This design was run with modified .lib files in place of the original ASAP7 PDK's. Gate delays, capacitances and power were changed (see the excerpt below), so these are not the results of the original ASAP7. The PDK's .lef, .gds and wire RC files are unchanged.

## src/rtl/sram_mux_bus_ctrl.sv

```systemverilog
// SRAM controller for a multiplexed address/data pad bus with address latches.
// Optional latch address cache: define SRAM_ADDR_CACHE_EN.
module sram_mux_bus_ctrl #(
    parameter int ALE_N = 2,
    parameter int ADRH_W = 4,
    localparam int ADDR_W = 8 * ALE_N + ADRH_W
) (
    input  logic              clk,
    input  logic              rst,
    input  logic              req_valid,
    output logic              req_ready,
    input  logic              req_we,
    input  logic [ADDR_W-1:0] req_addr,
    input  logic [7:0]        req_wdata,
    input  logic [3:0]        cfg_wait,
    output logic              rsp_valid,
    output logic [7:0]        rsp_rdata,
    output logic [ALE_N-1:0]  sram_ale,
    output logic [ADRH_W-1:0] sram_adrh,
    output logic [7:0]        sram_do,
    input  logic [7:0]        sram_di,
    output logic              sram_bus_oen,
    output logic              sram_rdn,
    output logic              sram_wdn,
    output logic              sram_cen
);

    localparam int IDX_W = (ALE_N > 1) ? $clog2(ALE_N) : 1;

    typedef enum logic [2:0] {
        IDLE, ALE_SET, ALE_HOLD, STROBE, RECOVER
    } state_t;

    state_t            state_q, state_n;
    logic [IDX_W-1:0]  idx_q, idx_n;
    logic [3:0]        cnt_q, cnt_n;
    logic [ADDR_W-1:0] addr_q;
    logic              we_q;
    logic [7:0]        wdata_q;
    logic [3:0]        wait_q;
    logic [ALE_N-1:0]  miss_q, req_miss;

    logic [ALE_N-1:0]  ale_n;
    logic [7:0]        dout_n;
    logic              oen_n, rdn_n, wdn_n, cen_n, rsp_n;

    logic              go_ale, go_str;
    logic [IDX_W:0]    f;
    logic [ADDR_W-1:0] sel_addr;
    logic              sel_we;
    logic [7:0]        sel_wd;
    logic [3:0]        sel_wait;

    // Lowest latch index >= s that still needs an ALE cycle; MSB = found.
    function automatic logic [IDX_W:0] find_miss(
        input logic [ALE_N-1:0] m,
        input int s
    );
        logic [IDX_W:0] r;
        r = '0;
        for (int k = ALE_N - 1; k >= 0; k--) begin
            if (k >= s && m[k]) r = {1'b1, IDX_W'(k)};
        end
        return r;
    endfunction

`ifdef SRAM_ADDR_CACHE_EN
    logic [7:0]       cache_q [ALE_N];
    logic [ALE_N-1:0] cval_q;

    // A latch needs a cycle unless it already holds the requested byte.
    always_comb begin
        req_miss = '1;
        for (int k = 0; k < ALE_N; k++) begin
            if (cval_q[k] && cache_q[k] == req_addr[8*k +: 8])
                req_miss[k] = 1'b0;
        end
    end

    // Track what each external latch holds after every ALE pulse.
    always_ff @(posedge clk or posedge rst) begin
        if (rst) begin
            cval_q <= '0;
            for (int k = 0; k < ALE_N; k++) cache_q[k] <= 8'h00;
        end else if (state_q == ALE_SET) begin
            cache_q[idx_q] <= addr_q[8*idx_q +: 8];
            cval_q[idx_q]  <= 1'b1;
        end
    end
`else
    assign req_miss = '1;
`endif

    assign req_ready = (state_q == IDLE);

    // Next state plus the pin values to register for the next cycle.
    always_comb begin
        state_n  = state_q;
        idx_n    = idx_q;
        cnt_n    = cnt_q;
        ale_n    = '0;
        dout_n   = sram_do;
        oen_n    = 1'b1;
        rdn_n    = 1'b1;
        wdn_n    = 1'b1;
        cen_n    = 1'b1;
        rsp_n    = 1'b0;
        go_ale   = 1'b0;
        go_str   = 1'b0;
        f        = '0;
        sel_addr = addr_q;
        sel_we   = we_q;
        sel_wd   = wdata_q;
        sel_wait = wait_q;
        unique case (state_q)
            IDLE: begin
                if (req_valid) begin
                    sel_addr = req_addr;
                    sel_we   = req_we;
                    sel_wd   = req_wdata;
                    sel_wait = cfg_wait;
                    f        = find_miss(req_miss, 0);
                    go_ale   = f[IDX_W];
                    go_str   = !f[IDX_W];
                end
            end
            ALE_SET: begin
                state_n = ALE_HOLD;
                oen_n   = 1'b0;
            end
            ALE_HOLD: begin
                f      = find_miss(miss_q, int'(idx_q) + 1);
                go_ale = f[IDX_W];
                go_str = !f[IDX_W];
            end
            STROBE: begin
                if (cnt_q == 4'd0) begin
                    state_n = RECOVER;
                    rsp_n   = 1'b1;
                end else begin
                    cnt_n = cnt_q - 4'd1;
                    cen_n = 1'b0;
                    rdn_n = we_q;
                    wdn_n = !we_q;
                    oen_n = !we_q;
                end
            end
            RECOVER: state_n = IDLE;
            default: state_n = IDLE;
        endcase
        if (go_ale) begin
            state_n               = ALE_SET;
            idx_n                 = f[IDX_W-1:0];
            ale_n[f[IDX_W-1:0]]   = 1'b1;
            dout_n                = sel_addr[8*f[IDX_W-1:0] +: 8];
            oen_n                 = 1'b0;
        end
        if (go_str) begin
            state_n = STROBE;
            cnt_n   = sel_wait;
            cen_n   = 1'b0;
            rdn_n   = sel_we;
            wdn_n   = !sel_we;
            oen_n   = !sel_we;
            if (sel_we) dout_n = sel_wd;
        end
    end

    // State, request capture and registered pin outputs.
    always_ff @(posedge clk or posedge rst) begin
        if (rst) begin
            state_q      <= IDLE;
            idx_q        <= '0;
            cnt_q        <= 4'd0;
            addr_q       <= '0;
            we_q         <= 1'b0;
            wdata_q      <= 8'h00;
            wait_q       <= 4'd0;
            miss_q       <= '0;
            rsp_valid    <= 1'b0;
            rsp_rdata    <= 8'h00;
            sram_ale     <= '0;
            sram_adrh    <= '0;
            sram_do      <= 8'h00;
            sram_bus_oen <= 1'b1;
            sram_rdn     <= 1'b1;
            sram_wdn     <= 1'b1;
            sram_cen     <= 1'b1;
        end else begin
            state_q      <= state_n;
            idx_q        <= idx_n;
            cnt_q        <= cnt_n;
            rsp_valid    <= rsp_n;
            sram_ale     <= ale_n;
            sram_do      <= dout_n;
            sram_bus_oen <= oen_n;
            sram_rdn     <= rdn_n;
            sram_wdn     <= wdn_n;
            sram_cen     <= cen_n;
            if (state_q == IDLE && req_valid) begin
                addr_q    <= req_addr;
                we_q      <= req_we;
                wdata_q   <= req_wdata;
                wait_q    <= cfg_wait;
                miss_q    <= req_miss;
                sram_adrh <= req_addr[ADDR_W-1 -: ADRH_W];
            end
            if (state_q == STROBE && cnt_q == 4'd0 && !we_q)
                rsp_rdata <= sram_di;
        end
    end

endmodule

```

## config.mk

```make
export PLATFORM = asap7
export DESIGN_NAME = sram_mux_bus_ctrl
export DESIGN_NICKNAME = d
export VERILOG_FILES = /design/src/rtl/sram_mux_bus_ctrl.sv
export SDC_FILE = /design/constraint.sdc
export NUM_CORES = 1
export LEC_CHECK = 0
export BUFFER_PORTS_ARGS = -buffer_cell BUFx3_ASAP7_75t_R
export CORE_MARGIN = 0.75
export CORE_UTILIZATION = 50
export CORNER = WC
export CTS_BUF_LIST = BUFx16f_ASAP7_75t_R
export DETAILED_ROUTE_END_ITERATION = 10
export PLACE_DENSITY = 0.75
export SYNTH_ARGS = -nofsm -noshare
export SYNTH_HDL_FRONTEND = slang
export SYNTH_SLANG_ARGS = --single-unit
export WC_NLDM_LIB_FILES = /design/modified/asap7sc7p5t_AO_RVT_SS_nldm_211120.lib /design/modified/asap7sc7p5t_INVBUF_RVT_SS_nldm_220122.lib /design/modified/asap7sc7p5t_OA_RVT_SS_nldm_211120.lib /design/modified/asap7sc7p5t_SIMPLE_RVT_SS_nldm_211120.lib /design/modified/asap7sc7p5t_SEQ_RVT_SS_nldm_220123.lib
```

## constraint.sdc

```tcl
# times in ps, capacitances in fF
create_clock -name clk -period 340 [get_ports clk]
set_input_delay 34 -clock clk [delete_from_list [all_inputs] [get_ports clk]]
set_output_delay 34 -clock clk [all_outputs]
set_load 1 [all_outputs]
```

## asap7_excerpts/config.mk

```make
# Excerpt of asap7/config.mk
# The design's config.mk overrides what is set with ?=.
export DONT_USE_CELLS          = *x1p*_ASAP7* *xp*_ASAP7*
export DONT_USE_CELLS          += SDF* ICG*
export IO_PLACER_H             ?= M4
export IO_PLACER_V             ?= M5
export MIN_ROUTING_LAYER       ?= M2
export MIN_CLK_ROUTING_LAYER   ?= M4
export MAX_ROUTING_LAYER       ?= M7
```

## asap7_excerpts/tech.lef

```lef
# Excerpt of asap7/lef/asap7_tech_1x_201209.lef
LAYER M2
  TYPE ROUTING ;
  DIRECTION HORIZONTAL ;
  WIDTH 0.018 ;
  PITCH 0.045 0.036 ;
END M2
LAYER M3
  TYPE ROUTING ;
  DIRECTION VERTICAL ;
  PITCH 0.036 ;
  WIDTH 0.018 ;
END M3
LAYER M4
  TYPE ROUTING ;
  DIRECTION HORIZONTAL ;
  PITCH 0.048 ;
  WIDTH 0.024 ;
END M4
LAYER M5
  TYPE ROUTING ;
  DIRECTION VERTICAL ;
  PITCH 0.048 ;
  WIDTH 0.024 ;
END M5
LAYER M6
  TYPE ROUTING ;
  DIRECTION HORIZONTAL ;
  PITCH 0.064 ;
  WIDTH 0.032 ;
END M6
LAYER M7
  TYPE ROUTING ;
  DIRECTION VERTICAL ;
  PITCH 0.064 ;
  WIDTH 0.032 ;
  TYPE ROUTING ;
  DIRECTION VERTICAL ;
END M7
# Excerpt of asap7/lef/asap7sc7p5t_28_R_1x_220121a.lef
SITE asap7sc7p5t
  CLASS CORE ;
  SIZE 0.054 BY 0.270 ;
END asap7sc7p5t
```

## asap7_excerpts/setRC.tcl

```tcl
# Excerpt of asap7/setRC.tcl
# kohm/um and fF/um, for estimates until the routed wires are extracted.
set_layer_rc -layer M2 -resistance 4.62311E-02 -capacitance 1.84542E-01
set_layer_rc -layer M3 -resistance 3.63251E-02 -capacitance 1.53955E-01
set_layer_rc -layer M4 -resistance 2.03083E-02 -capacitance 1.89434E-01
set_layer_rc -layer M5 -resistance 1.93005E-02 -capacitance 1.71593E-01
set_layer_rc -layer M6 -resistance 1.18619E-02 -capacitance 1.76146E-01
set_layer_rc -layer M7 -resistance 1.25311E-02 -capacitance 1.47030E-01
set_wire_rc -signal -resistance 3.23151E-02 -capacitance 1.73323E-01
set_wire_rc -clock -resistance 5.13971E-02 -capacitance 1.44549E-01
```

## asap7_excerpts/modified/cells.lib

```liberty
/* Modified .lib (not the original ASAP7 values) */
/* Excerpt of the modified library that the flow read. It holds, for a selection of cell families,
   the type with the most instances after synthesis of the first run. It also covers part of the
   worst setup path after synthesis of the first run. Delay tables are given for some arcs of that
   path, cut to the rows and columns near its slews and loads. Where several tables fit an arc's
   edges, the slowest sets its delay; tables that set no delay on this path are left out. The other
   tables are samples, cut to their first index points. Units and nominal conditions, the same in
   each file, are given once. Other cells, attributes and tables are omitted. */
/* /design/modified/asap7sc7p5t_AO_RVT_SS_nldm_211120.lib (modified) */
library (asap7sc7p5t_AO_RVT_SS_nldm_211120) {
  delay_model : table_lookup;
  capacitive_load_unit (1,ff);
  leakage_power_unit : "1pW";
  time_unit : "1ps";
  voltage_unit : "1V";
  nom_voltage : 0.63;
  lu_table_template (delay_template_7x7_x1) {
    variable_1 : input_net_transition;
    variable_2 : total_output_net_capacitance;
  }
  cell (AO21x1_ASAP7_75t_R) {
    area : 0.08748;
    leakage_power () {
      value : 3478.34;
    }
    pin (Y) {
      direction : output;
      function : "(A1 * A2) + (B)";
    }
    pin (A1) {
      direction : input;
      capacitance : 0.365299;
      rise_capacitance : 0.365299;
      fall_capacitance : 0.360013;
    }
    pin (A2) {
      direction : input;
      capacitance : 0.375059;
      rise_capacitance : 0.37489;
      fall_capacitance : 0.375059;
    }
    pin (B) {
      direction : input;
      capacitance : 0.37569;
      rise_capacitance : 0.372992;
      fall_capacitance : 0.37569;
    }
  }
  cell (AO221x1_ASAP7_75t_R) {
    area : 0.1458;
    pin (Y) {
      direction : output;
      function : "(A1 * A2) + (B1 * B2) + (C)";
      timing () {
        related_pin : "A1";
        timing_sense : positive_unate;
        timing_type : combinational;
        when : "(A2 * !B1 * !B2 * !C)";
        cell_rise (delay_template_7x7_x1) {
          index_1 ("5, 10");
          index_2 ("0.72, 1.44");
          values ( \
            "39.3976, 45.5766", \
            "40.9382, 47.1309" \
          );
        }
      }
    }
    pin (A1) {
      direction : input;
      capacitance : 0.31038;
      rise_capacitance : 0.308366;
      fall_capacitance : 0.31038;
    }
    pin (A2) {
      direction : input;
      capacitance : 0.287314;
      rise_capacitance : 0.286669;
      fall_capacitance : 0.287314;
    }
    pin (B1) {
      direction : input;
      capacitance : 0.343396;
      rise_capacitance : 0.343317;
      fall_capacitance : 0.343396;
    }
    pin (B2) {
      direction : input;
      capacitance : 0.320253;
      rise_capacitance : 0.320253;
      fall_capacitance : 0.317349;
    }
    pin (C) {
      direction : input;
      capacitance : 0.318005;
      rise_capacitance : 0.315031;
      fall_capacitance : 0.318005;
    }
  }
}
/* /design/modified/asap7sc7p5t_INVBUF_RVT_SS_nldm_220122.lib (modified) */
library (asap7sc7p5t_INVBUF_RVT_SS_nldm_211120) {
  lu_table_template (delay_template_7x7_x1) {
    variable_1 : input_net_transition;
    variable_2 : total_output_net_capacitance;
  }
  power_lut_template (power_template_7x7_x1) {
    variable_1 : input_transition_time;
    variable_2 : total_output_net_capacitance;
  }
  cell (BUFx2_ASAP7_75t_R) {
    area : 0.0729;
    leakage_power () {
      value : 3451.2;
    }
    pin (Y) {
      direction : output;
      function : "A";
      internal_power () {
        related_pin : "A";
        rise_power (power_template_7x7_x1) {
          index_1 ("5, 10, 20");
          index_2 ("1.44, 2.88, 5.76");
          values ( \
            "0.141042, 0.147466, 0.152494", \
            "0.139092, 0.145301, 0.150382", \
            "0.134802, 0.140064, 0.145428" \
          );
        }
      }
    }
    pin (A) {
      direction : input;
      capacitance : 0.460915;
      rise_capacitance : 0.460915;
      fall_capacitance : 0.460801;
    }
  }
  cell (BUFx6f_ASAP7_75t_R) {
    area : 0.1458;
    pin (Y) {
      direction : output;
      function : "A";
      timing () {
        related_pin : "A";
        timing_sense : positive_unate;
        timing_type : combinational;
        cell_rise (delay_template_7x7_x1) {
          index_1 ("10, 20, 40");
          index_2 ("2.88, 5.76");
          values ( \
            "17.4996, 20.5044", \
            "20.3504, 23.2803", \
            "25.4899, 28.401" \
          );
        }
      }
    }
    pin (A) {
      direction : input;
      capacitance : 1.01851;
      rise_capacitance : 1.01851;
      fall_capacitance : 1.0174;
    }
  }
  cell (INVx1_ASAP7_75t_R) {
    area : 0.04374;
    leakage_power () {
      value : 1152.67;
    }
    pin (Y) {
      direction : output;
      function : "!A";
    }
    pin (A) {
      direction : input;
      capacitance : 0.497739;
      rise_capacitance : 0.497739;
      fall_capacitance : 0.497176;
    }
  }
  cell (INVx2_ASAP7_75t_R) {
    area : 0.05832;
    pin (Y) {
      direction : output;
      function : "!A";
      timing () {
        related_pin : "A";
        timing_sense : negative_unate;
        timing_type : combinational;
        cell_rise (delay_template_7x7_x1) {
          index_1 ("5, 10, 20");
          index_2 ("1.44, 2.88");
          values ( \
            "8.04388, 12.1184", \
            "9.52076, 13.6595", \
            "12.5541, 16.8682" \
          );
        }
      }
    }
    pin (A) {
      direction : input;
      capacitance : 0.95405;
      rise_capacitance : 0.95405;
      fall_capacitance : 0.952579;
    }
  }
}
/* /design/modified/asap7sc7p5t_OA_RVT_SS_nldm_211120.lib (modified) */
library (asap7sc7p5t_OA_RVT_SS_nldm_211120) {
  lu_table_template (delay_template_7x7_x1) {
    variable_1 : input_net_transition;
    variable_2 : total_output_net_capacitance;
  }
  power_lut_template (power_template_7x7_x1) {
    variable_1 : input_transition_time;
    variable_2 : total_output_net_capacitance;
  }
  cell (OA21x2_ASAP7_75t_R) {
    area : 0.10206;
    leakage_power () {
      value : 3718.56;
    }
    pin (Y) {
      direction : output;
      function : "(A1 * B) + (A2 * B)";
      timing () {
        related_pin : "B";
        timing_sense : positive_unate;
        timing_type : combinational;
        when : "(A1 * !A2)";
        cell_rise (delay_template_7x7_x1) {
          index_1 ("5, 10, 20, 40");
          index_2 ("1.44, 2.88");
          values ( \
            "31.0611, 36.816", \
            "32.408, 38.1329", \
            "34.8856, 40.6215", \
            "39.7856, 45.5181" \
          );
        }
      }
      internal_power () {
        related_pin : "B";
        when : "(!A1 * A2)";
        rise_power (power_template_7x7_x1) {
          index_1 ("5, 10, 20");
          index_2 ("1.44, 2.88, 5.76");
          values ( \
            "0.189963, 0.198307, 0.206082", \
            "0.187305, 0.195356, 0.203264", \
            "0.182815, 0.190106, 0.198004" \
          );
        }
      }
    }
    pin (A1) {
      direction : input;
      capacitance : 0.343713;
      rise_capacitance : 0.340582;
      fall_capacitance : 0.343713;
    }
    pin (A2) {
      direction : input;
      capacitance : 0.363759;
      rise_capacitance : 0.363759;
      fall_capacitance : 0.363237;
    }
    pin (B) {
      direction : input;
      capacitance : 0.356177;
      rise_capacitance : 0.356177;
      fall_capacitance : 0.352116;
    }
  }
}
/* /design/modified/asap7sc7p5t_SIMPLE_RVT_SS_nldm_211120.lib (modified) */
library (asap7sc7p5t_SIMPLE_RVT_SS_nldm_211120) {
  lu_table_template (delay_template_7x7_x1) {
    variable_1 : input_net_transition;
    variable_2 : total_output_net_capacitance;
  }
  cell (AND2x2_ASAP7_75t_R) {
    area : 0.08748;
    leakage_power () {
      value : 4720.18;
    }
    pin (Y) {
      direction : output;
      function : "(A * B)";
    }
    pin (A) {
      direction : input;
      capacitance : 0.420646;
      rise_capacitance : 0.420646;
      fall_capacitance : 0.410925;
    }
    pin (B) {
      direction : input;
      capacitance : 0.460965;
      rise_capacitance : 0.460495;
      fall_capacitance : 0.460965;
    }
  }
  cell (AND3x1_ASAP7_75t_R) {
    area : 0.08748;
    pin (Y) {
      direction : output;
      function : "(A * B * C)";
      timing () {
        related_pin : "B";
        timing_sense : positive_unate;
        timing_type : combinational;
        cell_rise (delay_template_7x7_x1) {
          index_1 ("10, 20");
          index_2 ("0.72, 1.44");
          values ( \
            "23.4061, 27.3565", \
            "25.0321, 28.9682" \
          );
        }
      }
    }
    pin (A) {
      direction : input;
      capacitance : 0.515748;
      rise_capacitance : 0.514223;
      fall_capacitance : 0.515748;
    }
    pin (B) {
      direction : input;
      capacitance : 0.480465;
      rise_capacitance : 0.480465;
      fall_capacitance : 0.471865;
    }
    pin (C) {
      direction : input;
      capacitance : 0.479722;
      rise_capacitance : 0.479722;
      fall_capacitance : 0.46946;
    }
  }
  cell (NAND2x1_ASAP7_75t_R) {
    area : 0.08748;
    leakage_power () {
      value : 1723.63;
    }
    pin (Y) {
      direction : output;
      function : "(!A) + (!B)";
    }
    pin (A) {
      direction : input;
      capacitance : 0.786164;
      rise_capacitance : 0.786164;
      fall_capacitance : 0.758557;
    }
    pin (B) {
      direction : input;
      capacitance : 0.785777;
      rise_capacitance : 0.785699;
      fall_capacitance : 0.785777;
    }
  }
  cell (NAND2x2_ASAP7_75t_R) {
    area : 0.1458;
    pin (Y) {
      direction : output;
      function : "(!A) + (!B)";
      timing () {
        related_pin : "B";
        timing_sense : negative_unate;
        timing_type : combinational;
        cell_fall (delay_template_7x7_x1) {
          index_1 ("5, 10");
          index_2 ("2.88, 5.76");
          values ( \
            "9.52212, 14.3334", \
            "10.8058, 15.6698" \
          );
        }
      }
    }
    pin (A) {
      direction : input;
      capacitance : 1.52254;
      rise_capacitance : 1.52254;
      fall_capacitance : 1.47078;
    }
    pin (B) {
      direction : input;
      capacitance : 1.62431;
      rise_capacitance : 1.62431;
      fall_capacitance : 1.62234;
    }
  }
  cell (NOR2x1_ASAP7_75t_R) {
    area : 0.08748;
    leakage_power () {
      value : 2745.64;
    }
    pin (Y) {
      direction : output;
      function : "(!A * !B)";
      timing () {
        related_pin : "A";
        timing_sense : negative_unate;
        timing_type : combinational;
        cell_rise (delay_template_7x7_x1) {
          index_1 ("5, 10");
          index_2 ("0.72, 1.44, 2.88");
          values ( \
            "7.94848, 10.599, 15.8423", \
            "8.87878, 11.549, 16.8138" \
          );
        }
      }
    }
    pin (A) {
      direction : input;
      capacitance : 0.789772;
      rise_capacitance : 0.766997;
      fall_capacitance : 0.789772;
    }
    pin (B) {
      direction : input;
      capacitance : 0.802749;
      rise_capacitance : 0.802749;
      fall_capacitance : 0.801302;
    }
  }
  cell (OR2x2_ASAP7_75t_R) {
    area : 0.08748;
    leakage_power () {
      value : 2399.82;
    }
    pin (Y) {
      direction : output;
      function : "(A) + (B)";
      timing () {
        related_pin : "B";
        timing_sense : positive_unate;
        timing_type : combinational;
        cell_rise (delay_template_7x7_x1) {
          index_1 ("5, 10, 20");
          index_2 ("1.44, 2.88");
          values ( \
            "20.6042, 24.9522", \
            "22.1188, 26.4073", \
            "25.0244, 29.3486" \
          );
        }
      }
    }
    pin (A) {
      direction : input;
      capacitance : 0.335854;
      rise_capacitance : 0.329897;
      fall_capacitance : 0.335854;
    }
    pin (B) {
      direction : input;
      capacitance : 0.345643;
      rise_capacitance : 0.345643;
      fall_capacitance : 0.344929;
    }
  }
  cell (TIEHIx1_ASAP7_75t_R) {
    area : 0.04374;
    leakage_power () {
      value : 2.11033;
    }
    pin (H) {
      direction : output;
      function : "1";
    }
  }
  cell (XNOR2x2_ASAP7_75t_R) {
    area : 0.16038;
    leakage_power () {
      value : 4198.35;
    }
    pin (Y) {
      direction : output;
      function : "(A * B) + (!A * !B)";
      timing () {
        related_pin : "A";
        timing_sense : positive_unate;
        timing_type : combinational;
        when : "B";
        cell_rise (delay_template_7x7_x1) {
          index_1 ("5, 10");
          index_2 ("1.44, 2.88, 5.76");
          values ( \
            "32.2259, 38.1732, 48.4491", \
            "33.5633, 39.5127, 49.7896" \
          );
        }
      }
    }
    pin (A) {
      direction : input;
      capacitance : 0.766862;
      rise_capacitance : 0.76617;
      fall_capacitance : 0.766862;
    }
    pin (B) {
      direction : input;
      capacitance : 0.729972;
      rise_capacitance : 0.729972;
      fall_capacitance : 0.657601;
    }
  }
}
/* /design/modified/asap7sc7p5t_SEQ_RVT_SS_nldm_220123.lib (modified) */
library (asap7sc7p5t_SEQ_RVT_SS_nldm_220123) {
  lu_table_template (delay_template_7x7) {
    variable_1 : input_net_transition;
    variable_2 : total_output_net_capacitance;
  }
  power_lut_template (passive_power_template_7x1) {
    variable_1 : input_transition_time;
  }
  cell (DFFASRHQNx1_ASAP7_75t_R) {
    area : 0.37908;
    leakage_power () {
      value : 7408.12;
    }
    pin (QN) {
      direction : output;
      function : "IQN";
      timing () {
        related_pin : "CLK";
        timing_sense : non_unate;
        timing_type : rising_edge;
        cell_rise (delay_template_7x7) {
          index_1 ("5, 10");
          index_2 ("0.72, 1.44");
          values ( \
            "43.7384, 48.4543", \
            "44.8068, 49.5312" \
          );
        }
      }
    }
    pin (CLK) {
      direction : input;
      capacitance : 0.390584;
      rise_capacitance : 0.390584;
      fall_capacitance : 0.390056;
      internal_power () {
        when : "(!D * !RESETN * !SETN * !QN)";
        rise_power (passive_power_template_7x1) {
          index_1 ("5, 10, 20");
          values ( \
            "0.161324, 0.160129, 0.158237" \
          );
        }
      }
    }
    pin (D) {
      direction : input;
      capacitance : 0.47503;
      rise_capacitance : 0.47503;
      fall_capacitance : 0.469524;
    }
    pin (RESETN) {
      direction : input;
      capacitance : 0.633622;
      rise_capacitance : 0.633622;
      fall_capacitance : 0.630959;
    }
    pin (SETN) {
      direction : input;
      capacitance : 0.923769;
      rise_capacitance : 0.923769;
      fall_capacitance : 0.92331;
    }
    ff (IQN,IQNN) {
      clear : "!SETN";
      clocked_on : "CLK";
      next_state : "!D";
      preset : "!RESETN";
    }
  }
}
```

The following results are with the modified .lib, not the original.
Word-level counts from Yosys, hierarchy flattened. Cells that the tools add are included.

Input port bits: 44. Flip-flop bits (word level): 69. Output and inout bits: 28. Logic and storage cells: 91.

Multiplexer cells: 45. Add/subtract/negate cells: 2. Reduce and logical (&&, ||, !) cells: 16. Shift operators: 1. Magnitude comparators: 4. Eq/ne operators: 6.

Operators by type and width (count): $mux 20 (2); $mux 8 (5); $mux 4 (5); $shiftx 20x5->8 (1); $mux 1 (18); $mux 2 (6); $mux 3 (3); $pmux 3 s3 (1); $pmux 1 s2 (4); $eq 3x2->1 const B (2); $logic_and 1x1->1 (6); $ge 1x2->1 const A (2); $logic_not 1->1 (4); $logic_not 4->1 (1); $ne 4x4->1 const B (1); $reduce_and 2->1 (2); $sub 4x1->4 const B (1); $eq 3x1->1 const B (1); $logic_not 3->1 (1); $ne 3x1->1 const B (1); $add 1x1->2 const B (1); $lt 1x2->1 const B (1); $ne 2x2->1 const B (1); $reduce_bool 2->1 (1); 3 further kinds (3).

Longest topological paths before layout. Gate-level depths: netlist of the first run.

Depth in word-level cells: 12. Mapped depth: 12. Gate-level depth less buffers: 7.

Least setup slack after synthesis of the first run. OpenSTA, ideal clock, no wires.

Path kind: register -> register. From: register state_q[0]. To: register sram_do[5]. Arrival: 306.4 ps. Clock period less this slack: 324.9 ps. Path buffers: 5. Stages on the path, launching flop included: 13. Data required time: 321.5 ps. Setup time: 18.5 ps. Setup slack: 15.1 ps. Cell sequence: DFFASRHQNx1 BUFx6f AND3x1 BUFx6f NAND2x2 INVx2 BUFx6f OR2x2 OA21x2 BUFx6f AO221x1 OA21x2 BUFx6f.

Cells in the longest elaborated chain, start to end: 6. Elaborated cells between the ends (all ways): 12. Those cells by class: 1 x eq/ne; 1 x shift; 9 x mux; 1 x reduce/logical.

RTL lines: start, declared (RTL line 34) `state_t state_q, state_n;`; start signal, assigned (RTL line 190) `state_q <= state_n;`; $logic_not 3->1 *; via req_ready (RTL line 11) `output logic req_ready,`; $pmux 1 s2 / $mux 20 (equally long branches) (RTL line 115) `unique case (state_q)`; $shiftx 20x5->8 (RTL line 155) `dout_n = sel_addr[8*f[IDX_W-1:0] +: 8];`; $mux 8 (RTL line 151) `if (go_ale) begin`; $mux 8 (RTL line 165) `if (sel_we) dout_n = sel_wd;`; $mux 8 * (RTL line 158) `if (go_str) begin`; end signal, assigned (RTL line 195) `sram_do <= dout_n;`; end, declared (RTL line 20) `output logic [7:0] sram_do,`.

The timed path passes the listed nets; every way through them passes the cells marked *. A chain may end at the register's enable or synchronous reset.

Worst setup path after layout of the first run.
From: register state_q[0]. To: register sram_do[1].

Cells in the longest elaborated chain, start to end: 6. Elaborated cells between the ends (all ways): 12. Those cells by class: 1 x eq/ne; 1 x shift; 9 x mux; 1 x reduce/logical.

RTL lines (RTL line): $eq 3x2->1 / $logic_not 3->1 (equally long branches) (115); $pmux 1 s2 / $mux 20 (equally long branches) (115); $shiftx 20x5->8 (155); $mux 8 (151); $mux 8 (165); $mux 8 * (158).

Every way passes the cells marked *; elsewhere a longest branch is shown, timed or not.

The excerpt's cells in the synthesized netlist of the first run.
Instances and area: DFFASRHQNx1 (count 57, total area 21.608 µm²); BUFx2 (count 55, total area 4.010 µm²); INVx1 (count 45, total area 1.968 µm²); OA21x2 (count 44, total area 4.491 µm²); NAND2x1 (count 26, total area 2.274 µm²); OR2x2 (count 18, total area 1.575 µm²); AND2x2 (count 10, total area 0.875 µm²); AO21x1 (count 9, total area 0.787 µm²); BUFx6f (count 7, total area 1.021 µm²); AO221x1 (count 6, total area 0.875 µm²); AND3x1 (count 6, total area 0.525 µm²); XNOR2x2 (count 2, total area 0.321 µm²); NOR2x1 (count 2, total area 0.175 µm²); NAND2x2 (count 1, total area 0.146 µm²); INVx2 (count 1, total area 0.058 µm²); TIEHIx1 (count 1, total area 0.044 µm²); types not in the excerpt (9) (count 23, total area 2.712 µm²); all cells (count 313, total area 43.463 µm²).

Cell delays on the worst setup path before layout of the first run. OpenSTA, ideal clock, no wires.

Path kind: register -> register. Launch clock arrival: 0.0 ps.

Arc by arc: DFFASRHQNx1 (pins CLK to QN, edge in and out rise to rise, slew at the input 0.0 ps, output load 1.02 fF, cell delay 44.6 ps); BUFx6f (pins A to Y, edge in and out rise to rise, slew at the input 20.2 ps, output load 4.28 fF, cell delay 21.8 ps); AND3x1 (pins B to Y, edge in and out rise to rise, slew at the input 12.9 ps, output load 1.02 fF, cell delay 25.5 ps); BUFx6f (pins A to Y, edge in and out rise to rise, slew at the input 16.6 ps, output load 2.62 fF, cell delay 19.1 ps); NAND2x2 (pins B to Y, edge in and out rise to fall, slew at the input 9.9 ps, output load 3.67 fF, cell delay 12.1 ps); INVx2 (pins A to Y, edge in and out fall to rise, slew at the input 16.6 ps, output load 1.36 fF, cell delay 11.3 ps); BUFx6f (pins A to Y, edge in and out rise to rise, slew at the input 12.6 ps, output load 3.66 fF, cell delay 19.1 ps); OR2x2 (pins B to Y, edge in and out rise to rise, slew at the input 11.8 ps, output load 0.36 fF, cell delay 19.4 ps); OA21x2 (pins B to Y, edge in and out rise to rise, slew at the input 8.2 ps, output load 1.02 fF, cell delay 30.2 ps); BUFx6f (pins A to Y, edge in and out rise to rise, slew at the input 16.2 ps, output load 0.78 fF, cell delay 17.1 ps); AO221x1 (pins A1 to Y, edge in and out rise to rise, slew at the input 6.7 ps, output load 0.36 fF, cell delay 36.8 ps); OA21x2 (pins B to Y, edge in and out rise to rise, slew at the input 17.5 ps, output load 1.02 fF, cell delay 32.6 ps); BUFx6f (pins A to Y, edge in and out rise to rise, slew at the input 16.2 ps, output load 0.48 fF, cell delay 16.8 ps).

Arrival: 306.4 ps. Data required time: 321.5 ps. Setup slack: 15.1 ps.

The following results are with the modified .lib, not the original.
==> summary.md, run 1 <==
| Metric | Value |
|---|---|
| Syn. warnings | `1` |
| Tot Pwr | `866 uW` |
| Share of cells above drive strength 1 | `43.1%` |
| R2R Setup Slk | `20 ps` |
| Syn avg cell area | `0.139 um^2` |
| # diodes | `0` |
| RSZ-0062 raised after global routing | `false` |
| TritonCTS clock tree | `done` |
| IO buf count | `71` |
| Setup CP Type | `reg2reg` |
| Outcome | `complete, no violations` |
| Skew final | `2.80 ps` |
| DR vias | `2627` |
| Most frequent cells in the layout | `BUFx3 (72), DFFASRHQNx1 (57), TIEHIx1 (57), INVx1 (49), OA21x2 (44)` |
| Reg2Reg Depth | `6` |
| # rows | `34` |
| Max Slew Vio Count | `0` |
| FFs w/ async S/R, synth | `100%` |
| Register bit total from synthesis | `57` |
| Min Tclk post-route | `320 ps` |
| Total global-route track usage | `7.87%` |
| Post-DR wirelength/cell | `1.51 um` |
| Die ar. | `117 um^2` |
| Mapped cell area | `43.5 um^2` |
| CP endpoint kind | `flop` |
| Worst VDD drop | `4.73 mV` |
| Worst R2R End | `sram_do[1]` |
| Num CTS Buffers | `9` |
| Leakage power | `906 nW` |
| Vias per cell | `5.74` |
| DP HPWL | `512 um` |
| CP arrival | `346 ps` |
| # Max-Cap Violations | `0` |
| Final net count | `430` |
| Hold Buf Count CTS | `0` |
| Post-DRT Antenna Nets | `0` |
| Required time at the endpoint of the critical path | `366 ps` |
| Dpl ws | `23.9 ps` |
| Reg clk slew, reported paths | `10 ps` |
| Syn Inst Count | `313` |
| PD cells | `16600 nW/um^2` |
| Hold Fails Final Rpt | `0` |
| H-tree depth | `3` |
| Synth top area share | `49.7%` |
| M4 WL | `75 um` |
| Die height | `10.8 um` |
| Pin count of the biggest net entering global routing | `58` |
| Setup violations, final | `0` |
| DR DRC count | `0` |
| Min Hold Slack | `25.0 ps` |
| Clock sink count | `57` |
| Starting density of the core | `51.0%` |
| Wire length on M2 | `271 um` |
| Max transition margin | `38.7%` |
| GP Congestion | `0.547` |
| Drt first pass iters | `3` |
| Initial DRC count | `48` |
| Synthesis-to-finish area growth | `19.8%` |
| Commonest non-fill, non-tap cell in the layout | `BUFx3` |
| Synth Flop Type | `DFFASRHQNx1` |
| Worst Hold Class | `in2reg` |
| CTS Buffer Depth | `2` |
| First-pass GRT wire length | `1150 um` |
| Setup ws final | `20.4 ps` |
| Clock Latency Late Sink | `46 ps` |
| Launch point of the worst reg-to-reg path | `state_q[0]` |
| Critical Path Sink | `sram_do[1]` |
| M3 Wirelength | `321 um` |
| FILL cells | `465` |
| # Post-CTS Setup Buffers | `0` |
| Final setup TNS | `0 ps` |
| Die Span X | `10.8 um` |
| Synth cell types | `25` |
| Post_cts resized | `0` |
| Max Freq | `3130 MHz` |
| GR Overflow Total | `0` |
| Core ar. | `85.3 um^2` |
| Synth area leaders | `DFFASRHQNx1 (50%), OA21x2 (10%), BUFx2 (9.2%)` |
| Worst-Margin Slew | `196 ps` |
| Largest area contributor in the netlist | `DFFASRHQNx1` |
| Sequential area share after synthesis | `49.7%` |
| Root Buffer | `BUFx16f` |
| Vias in the first global route | `2479` |
| Top Ports | `72` |
| CP Launch Type | `flop` |
| WL final | `690 um` |
| Worst setup path start | `state_q[0]` |
| Final period utilization | `94.0%` |
| Crit Path Max Fanout | `8` |
==> final cells by class <==
| type | count | area, um^2 | area share, % |
|---|---|---|---|
| clock inverters | 6 | 0.277 | 0.532 |
| tie cells | 57 | 2.49 | 4.79 |
| repair buffers | 73 | 6.44 | 12.4 |
| well taps | 68 | 1.98 | 3.81 |
| clock buffers | 9 | 2.89 | 5.55 |
| flip-flops and latches | 57 | 21.6 | 41.5 |
| multi-input cells | 142 | 14.3 | 27.5 |
| inverters | 46 | 2.04 | 3.92 |
==> how the worst min path moves through the flow <==
| stage | startpoint | cells after the start | to | slack (ps) |
|---|---|---|---|---|
| floorplan | we_q | 1 | sram_rdn | 55 |
| global placement | we_q | 1 | sram_rdn | 63 |
| detailed placement | we_q | 1 | sram_rdn | 63 |
| CTS | req_addr[14] | 2 | addr_q[14] | 23 |
| global route | cfg_wait[2] | 2 | wait_q[2] | 23 |
| finish | req_addr[8] | 2 | addr_q[8] | 25 |
==> Yosys cell counts (2+ instances only) <==
library cell	instances
BUFx2	55
DFFASRHQNx1	57
OR2x2	18
OA22x2	3
INVx1	45
NOR2x1	2
AO221x1	6
BUFx3	5
AO21x1	9
OA21x2	44
NAND2x1	26
BUFx6f	7
OR4x1	2
OAI21x1	2
OR3x1	2
OA211x2	4
AOI21x1	3
AND3x1	6
AND2x2	10
XNOR2x2	2
==> sequential cells by signal, indices dropped and copies added (netlist names), 2 cells and up <==
register,cells
addr_q,8
cnt_q,4
rsp_rdata,8
sram_adrh,4
sram_ale,2
sram_do,8
state_q,3
wait_q,4
wdata_q,8
==> metal layers <==
layer	part of all wire [%]	vias up	global-route usage, %
M6	0	0	0
M5	3.2	0	2.37
M4	11	32	3.50
M7	0	-	0
M1	-	1022	-
M2	39	1430	18.8
M3	47	143	14.3
==> critical path, stage by stage, from the launching register on <==
cell,delay (ps)
DFFASRHQNx1,66
NAND2x1,20
OR4x1,66
INVx1,41
AO21x1,34
AO221x1,39
OA21x2,32
==> through the flow <==
stage | util (%) | std cells | area (um^2)
after floorplan | - | 369 | 45.9
after global placement | 57.3 | 443 | 48.9
after detailed placement | 57.3 | 443 | 48.9
after CTS | 61.0 | 458 | 52.1
after global routing | 61.0 | 458 | 52.1
final | 61.0 | 458 | 52.1
==> kinds of logic after synthesis <==
logic type / share of synthesized area [%]
buf+inv: 17.2
compound gates: 18.5
simple gates: 13.7
flops: 49.7
xor+xnor: 0.738
other cells: 0.101
==> where the power goes <==
part           switching [mW]  internal [mW]  total (mW)
Sequential             0.0361          0.209       0.245
Clock                  0.0606          0.150       0.210
Combinational           0.139          0.271       0.410
Note: power is estimated with default switching activity, not from simulation.
==> run 2: changes to the inputs <==
--- a/config.mk
+++ b/config.mk
@@ -6,12 +6,11 @@
 export NUM_CORES = 1
 export LEC_CHECK = 0
 export BUFFER_PORTS_ARGS = -buffer_cell BUFx3_ASAP7_75t_R
-export CORE_MARGIN = 0.75
-export CORE_UTILIZATION = 50
+export CORE_MARGIN = 1
+export CORE_UTILIZATION = 40
 export CORNER = WC
 export CTS_BUF_LIST = BUFx16f_ASAP7_75t_R
 export DETAILED_ROUTE_END_ITERATION = 10
-export PLACE_DENSITY = 0.75
 export SYNTH_ARGS = -nofsm -noshare
 export SYNTH_HDL_FRONTEND = slang
 export SYNTH_SLANG_ARGS = --single-unit
The following results are with the modified .lib, not the original.
==> run 2 against run 1 <==
Effect of this change:
- die area is 32% higher
- worst hold slack got worse by 2.2 ps
- total power is 0.90% higher
- highest routed layer unchanged
- via count is 1.1% lower
- largest cell class unchanged
==> summary.md, run 2 (same netlist as run 1, synthesis figures left out) <==
| Metric | Value |
|---|---|
| Die height | `12.4 um (+15%)` |
| PD cells | `16600 nW/um^2 (about the same)` |
| Worst VDD drop | `5.49 mV (+16%)` |
| Max Freq | `3100 MHz (-0.94%)` |
| Pin count of the biggest net entering global routing | `40 (-31%)` |
| Max transition margin | `57.0% (+18 points)` |
| Crit Path Max Fanout | `36 (+28)` |
| Worst R2R End | `sram_do[3]` |
| Clock sink count | `57 (unchanged)` |
| Starting density of the core | `40.9% (-10 points)` |
| Multi-input gate area | `14.3 um^2 (unchanged)` |
| IO buf count | `71 (unchanged)` |
| Hold Fails Final Rpt | `0 (unchanged)` |
| Num CTS Buffers | `9 (unchanged)` |
| Clock Latency Late Sink | `47 ps (about the same)` |
| Vias per cell | `5.55 (-3.2%)` |
| # Max-Cap Violations | `0 (unchanged)` |
| WL final | `752 um (+9.0%)` |
| DR vias | `2599 (-1.1%)` |
| Share of cells above drive strength 1 | `44.4% (+1.3 points)` |
| CTS Buffer Depth | `2 (unchanged)` |
| Drt first pass iters | `3 (unchanged)` |
| Synthesis-to-finish area growth | `20.8%` |
| Leakage power | `913 nW (+0.82%)` |
| Required time at the endpoint of the critical path | `366 ps (about the same)` |
| Reg clk slew, reported paths | `10 ps (about the same)` |
| DR DRC count | `0 (unchanged)` |
| Worst-Margin Slew | `138 ps (-58.5 ps)` |
| M3 GRT Util | `11.2% (-3.0 points)` |
| FILL cells | `569 (+22%)` |
| Most frequent cells in the layout | `BUFx3 (72), DFFASRHQNx1 (57), TIEHIx1 (57), INVx1 (45), OA21x2 (44)` |
| Launch point of the worst reg-to-reg path | `state_q[0]` |
| CP endpoint kind | `flop` |
| Initial DRC count | `79 (+65%)` |
| Placed Cells | `452 (+2.0%)` |
| Post-DRT Antenna Nets | `0 (unchanged)` |
| Commonest non-fill, non-tap cell in the layout | `BUFx3` |
| Dpl ws | `11.2 ps (-12.7 ps)` |
| GP Congestion | `0.545 (-0.46%)` |
| Final net count | `431 (+0.23%)` |
| M2 Track Usage GR | `15.2% (-3.6 points)` |
| H-tree depth | `3 (unchanged)` |
| DP HPWL | `559 um (+9.1%)` |
| Outcome | `complete, no violations` |
| Skew final | `2.93 ps (+0.130 ps)` |
| Setup ws final | `17.4 ps (-3.02 ps)` |
| # rows | `38 (+12%)` |
| CP arrival | `348 ps (+3 ps)` |
| Die Span X | `12.4 um (+15%)` |
| Min Tclk post-route | `323 ps (+3.02 ps)` |
| Setup CP Type | `reg2reg` |
| Worst Hold Class | `in2async` |
| First-pass GRT wire length | `1240 um (+8.2%)` |
| Top Ports | `72 (unchanged)` |
| Core ar. | `106 um^2 (+25%)` |
| Sequential cell area | `21.6 um^2 (unchanged)` |
| # diodes | `0 (unchanged)` |
| Final cell count without fillers | `468 (+2.2%)` |
| Final period utilization | `94.9% (+0.89 points)` |
| R2R Setup Slk | `17 ps (-3 ps)` |
| Setup violations, final | `0 (unchanged)` |
| Final setup TNS | `0 ps (unchanged)` |
| GR Overflow Total | `0 (unchanged)` |
| Max Slew Vio Count | `0 (unchanged)` |
| M4 Use GR | `2.55% (-0.94 points)` |
| Post-DR wirelength/cell | `1.61 um (+6.7%)` |
| TritonCTS clock tree | `done` |
| Total global-route track usage | `6.39% (-1.5 points)` |
| RSZ-0062 raised after global routing | `false` |
| GRT busiest layer | `M2` |
| Reg2Reg Depth | `6 (unchanged)` |
| Vias in the first global route | `2578 (+4.0%)` |
| Die ar. | `154 um^2 (+32%)` |
| Root Buffer | `BUFx16f` |
| CP Launch Type | `flop` |
[run 2: cell count changes in the layout (fill, tap and decap cells not counted)]
cell,previous run,this run
BUFx4,0,1
INVx1,49,45
INVx2,3,7
INVx3,0,1
[run 2: metrics by stage]
step / total power, mW / util [%] / hold WS [ps] / instance area [um^2]
CTS: 0.880 / 49.3 / 23.4 / 52.5
floorplan: 0.696 / - / 55.2 / 45.9
detailed placement: 0.661 / 46.3 / 64.8 / 49.2
global placement: 0.658 / 46.3 / 63.6 / 49.2
finish: 0.873 / 49.4 / 22.8 / 52.5
global route: 0.910 / 49.4 / 22.6 / 52.5
[run 2: what timing repair did]
item,CTS,global route
resized for setup,0,3
setup endpoints to repair,0,3
setup buffers,0,0
hold buffers,0,0
[run 2: layer usage]
metal	routed length [um]	vias up
M2	319	1406
M3	327	133
M6	0	0
M4	75	35
M7	0	-
M5	30	0
M1	-	1025
[run 2: worst max-delay path by stage]
stage | endpoint | from | depth (start not counted) | slack (ps)
after CTS | sram_do[1] | state_q[0] | 6 | 9
after global routing | sram_do[3] | state_q[0] | 6 | 2
after global placement | sram_do[1] | state_q[0] | 6 | 14
final | sram_do[3] | state_q[0] | 6 | 17
after floorplan | sram_do[5] | state_q[0] | 12 | 15
after detailed placement | sram_do[1] | state_q[0] | 6 | 11
[run 2: worst max-delay path, stage by stage, from the launching register on]
cell and delay, ps:
DFFASRHQNx1 69, AND3x1 29, NAND2x2 28, BUFx4 63, OA22x2 47, OA21x2 29
OA21x2 29
[run 2: where the power goes]
| part | total, mW | leakage, nW | internal, mW | switching, mW |
|---|---|---|---|---|
| clock | 0.216 | 123 | 0.151 | 0.0642 |
| sequential | 0.242 | 270 | 0.209 | 0.0336 |
| combinational | 0.415 | 520 | 0.273 | 0.142 |
[run 2: cell type report]
class | count | area share [%]
well taps | 76 | 4.22
inverters | 46 | 3.94
flip-flops and latches | 57 | 41.1
clock inverters | 7 | 0.722
multi-input cells | 142 | 27.3
tie cells | 57 | 4.75
repair buffers | 74 | 12.5
clock buffers | 9 | 5.50
==> run 3: changes to the inputs <==
--- a/config.mk
+++ b/config.mk
@@ -6,11 +6,13 @@
 export NUM_CORES = 1
 export LEC_CHECK = 0
 export BUFFER_PORTS_ARGS = -buffer_cell BUFx3_ASAP7_75t_R
+export CORE_ASPECT_RATIO = 0.75
 export CORE_MARGIN = 1
 export CORE_UTILIZATION = 40
 export CORNER = WC
 export CTS_BUF_LIST = BUFx16f_ASAP7_75t_R
 export DETAILED_ROUTE_END_ITERATION = 10
+export PLACE_DENSITY = 0.65
 export SYNTH_ARGS = -nofsm -noshare
 export SYNTH_HDL_FRONTEND = slang
 export SYNTH_SLANG_ARGS = --single-unit
==> constraint.sdc (replaced) <==
# times in ps, capacitances in fF
create_clock -name clk -period 295 [get_ports clk]
set_input_delay 29.5 -clock clk [delete_from_list [all_inputs] [get_ports clk]]
set_output_delay 29.5 -clock clk [all_outputs]
set_load 1 [all_outputs]
The following results are with the modified .lib, not the original.
==> run 3 against run 2 <==
Effect of this change:
- die area grew 0.29%
- critical path type unchanged
- largest cell class unchanged
- routed wire length grew 4.3%
- sequential power grew 15%
- largest power group unchanged
- critical endpoint is now sram_do[1]
- clock skew up 1.9 ps
==> summary.md, run 3 (same netlist as run 1, synthesis figures left out) <==
| Metric | Value |
|---|---|
| Outcome | `complete, no violations` |
| Int Power | `743 uW (+17%)` |
| Required time at the endpoint of the critical path | `335 ps (-30 ps)` |
| Top Ports | `72 (unchanged)` |
| # Max-Cap Violations | `0 (unchanged)` |
| Worst Hold Class | `in2async` |
| GP Congestion | `0.541 (-0.66%)` |
| Starting density of the core | `40.7% (-0.17 points)` |
| Post-DRT Antenna Nets | `0 (unchanged)` |
| Min Tclk post-route | `291 ps (-31.3 ps)` |
| Drt first pass iters | `4 (+1)` |
| RSZ-0062 raised after global routing | `true` |
| Worst VDD drop | `4.98 mV (-9.3%)` |
| Min Hold Slack | `8.23 ps (-14.6 ps)` |
| Core ar. | `107 um^2 (+0.41%)` |
| Hold Fails Final Rpt | `0 (unchanged)` |
| FILL cells | `577 (+1.4%)` |
| CP Launch Type | `flop` |
| Sequential share of power | `27.1% (-0.7 points)` |
| Post-DR wirelength/cell | `1.68 um (+4.7%)` |
| CP arrival | `332 ps (-17 ps)` |
| Total global-route track usage | `6.64% (+0.26 points)` |
| Die Span X | `14.0 um (+13%)` |
| CP Depth | `5 (-1)` |
| Worst-Margin Slew | `108 ps (-29.3 ps)` |
| Reg2Reg Depth | `5 (-1)` |
| Max transition margin | `66.1% (+9.2 points)` |
| # diodes | `0 (unchanged)` |
| NetSw | `285 uW (+19%)` |
| Initial DRC count | `54 (-32%)` |
| CP bufs+invs | `1 (unchanged)` |
| # rows | `33 (-13%)` |
| Vias in the first global route | `2708 (+5.0%)` |
| Synthesis-to-finish area growth | `22.2%` |
| Tot Pwr | `1.03 mW (+18%)` |
| Leakage power | `956 nW (+4.6%)` |
| Num CTS Buffers | `9 (unchanged)` |
| Pin count of the biggest net entering global routing | `45 (+13%)` |
| CP endpoint kind | `flop` |
| Sw frac | `27.7% (+0.20 points)` |
| DR DRC count | `0 (unchanged)` |
| Launch point of the worst reg-to-reg path | `state_q[1]` |
| Worst setup path start | `state_q[1]` |
| DP HPWL | `587 um (+5.0%)` |
| Gate power share | `48.6% (+1.0 points)` |
| Vias per cell | `5.78 (+4.1%)` |
| Setup ws final | `3.74 ps (-13.7 ps)` |
| CP peak stage delay | `69 ps (about the same)` |
| Critical-path top delay cell | `OA211x2` |
| Multi-input gate area | `14.4 um^2 (+0.41%)` |
| Final net count | `440 (+2.1%)` |
| WL final | `784 um (+4.3%)` |
| H-tree depth | `3 (unchanged)` |
| Commonest non-fill, non-tap cell in the layout | `BUFx3` |
| Setup violations, final | `0 (unchanged)` |
| Max Slew Vio Count | `0 (unchanged)` |
| Dpl ws | `0.631 ps (-10.6 ps)` |
| Clock group share of total power | `24.3% (-0.4 points)` |
| Crit Path Max Fanout | `6 (-83%)` |
| Delay-heaviest family, CP | `compound AO/OA/AOI/OAI gates` |
| Clock Latency Late Sink | `50 ps (+3 ps)` |
| Die ar. | `155 um^2 (+0.29%)` |
| Hold Buf Count CTS | `0 (unchanged)` |
| Sequential cell area | `21.6 um^2 (unchanged)` |
| Most frequent cells in the layout | `BUFx3 (82), DFFASRHQNx1 (57), TIEHIx1 (57), INVx1 (44), OA21x2 (44)` |
| IO buf count | `71 (unchanged)` |
| Share of cells above drive strength 1 | `45.8% (+1.4 points)` |
| Max Freq | `3430 MHz (+11%)` |
| Final setup TNS | `0 ps (unchanged)` |
| Final period utilization | `98.7% (+3.8 points)` |
| Final core occ | `49.7% (+0.34 points)` |
| Skew final | `4.87 ps (+1.93 ps)` |
| CP cell instances | `BUFx3 > OR4x1 > OA211x2 > AO221x1 > OA21x2` |
| Die height | `11.0 um (-11%)` |
| Clock sink count | `57 (unchanged)` |
| CTS Buffer Depth | `2 (unchanged)` |
| Reg clk slew, reported paths | `11 ps (about the same)` |
| DR vias | `2693 (+3.6%)` |
| First-pass GRT wire length | `1280 um (+3.1%)` |
| GR Overflow Total | `0 (unchanged)` |
| Setup CP Type | `reg2reg` |
| Root Buffer | `BUFx16f` |
| PD cells | `19400 nW/um^2 (+16%)` |
| TritonCTS clock tree | `done` |
[run 3: final timing paths]
kind | end | slack, ps
max reg2reg | sram_do[1] | 4
min in group clk | sram_adrh[2] | 17
max in group asynchronous | addr_q[12] | 193
max | sram_do[1] | 4
min | wdata_q[3] | 8
min reg2reg | sram_rdn | 60
[run 3: layout make-up]
| type | instances | area share, % |
|---|---|---|
| Sequential cell | 57 | 40.7 |
| Tap cell | 66 | 3.62 |
| Clock inverter | 6 | 0.686 |
| Clock buffer | 9 | 5.44 |
| Timing Repair Buffer | 83 | 13.9 |
| Multi-Input combinational cell | 142 | 27.1 |
| Tie cell | 57 | 4.70 |
| Inverter | 46 | 3.90 |
[run 3: metrics by stage]
step	cell area, um^2	cells
finish	53.1	466
floorplan	46.2	369
global placement	49.8	451
global route	53.1	466
detailed placement	49.8	451
CTS	53.0	466
[run 3: power groups by stage]
stage	Clock (mW)	Sequential [mW]	Combinational (mW)
detailed placement	0	0.280	0.499
global route	0.258	0.283	0.525
CTS	0.252	0.279	0.501
finish	0.250	0.279	0.500
floorplan	0	0.276	0.538
global placement	0	0.279	0.496
[run 3: what timing repair did]
| action | CTS | global route |
|---|---|---|
| setup buffers | 0 | 0 |
| endpoints found under the setup margin | 0 | 7 |
| resized for setup | 0 | 3 |
[run 3: layer usage]
| layer | GRT usage (%) | up-vias | wire (um) |
|---|---|---|---|
| M4 | 4.04 | 30 | 96 |
| M3 | 11.7 | 150 | 343 |
| M1 | - | 1042 | - |
| M7 | 0 | - | 0 |
| M5 | 2.28 | 0 | 30 |
| M6 | 0 | 0 | 0 |
| M2 | 14.9 | 1471 | 313 |
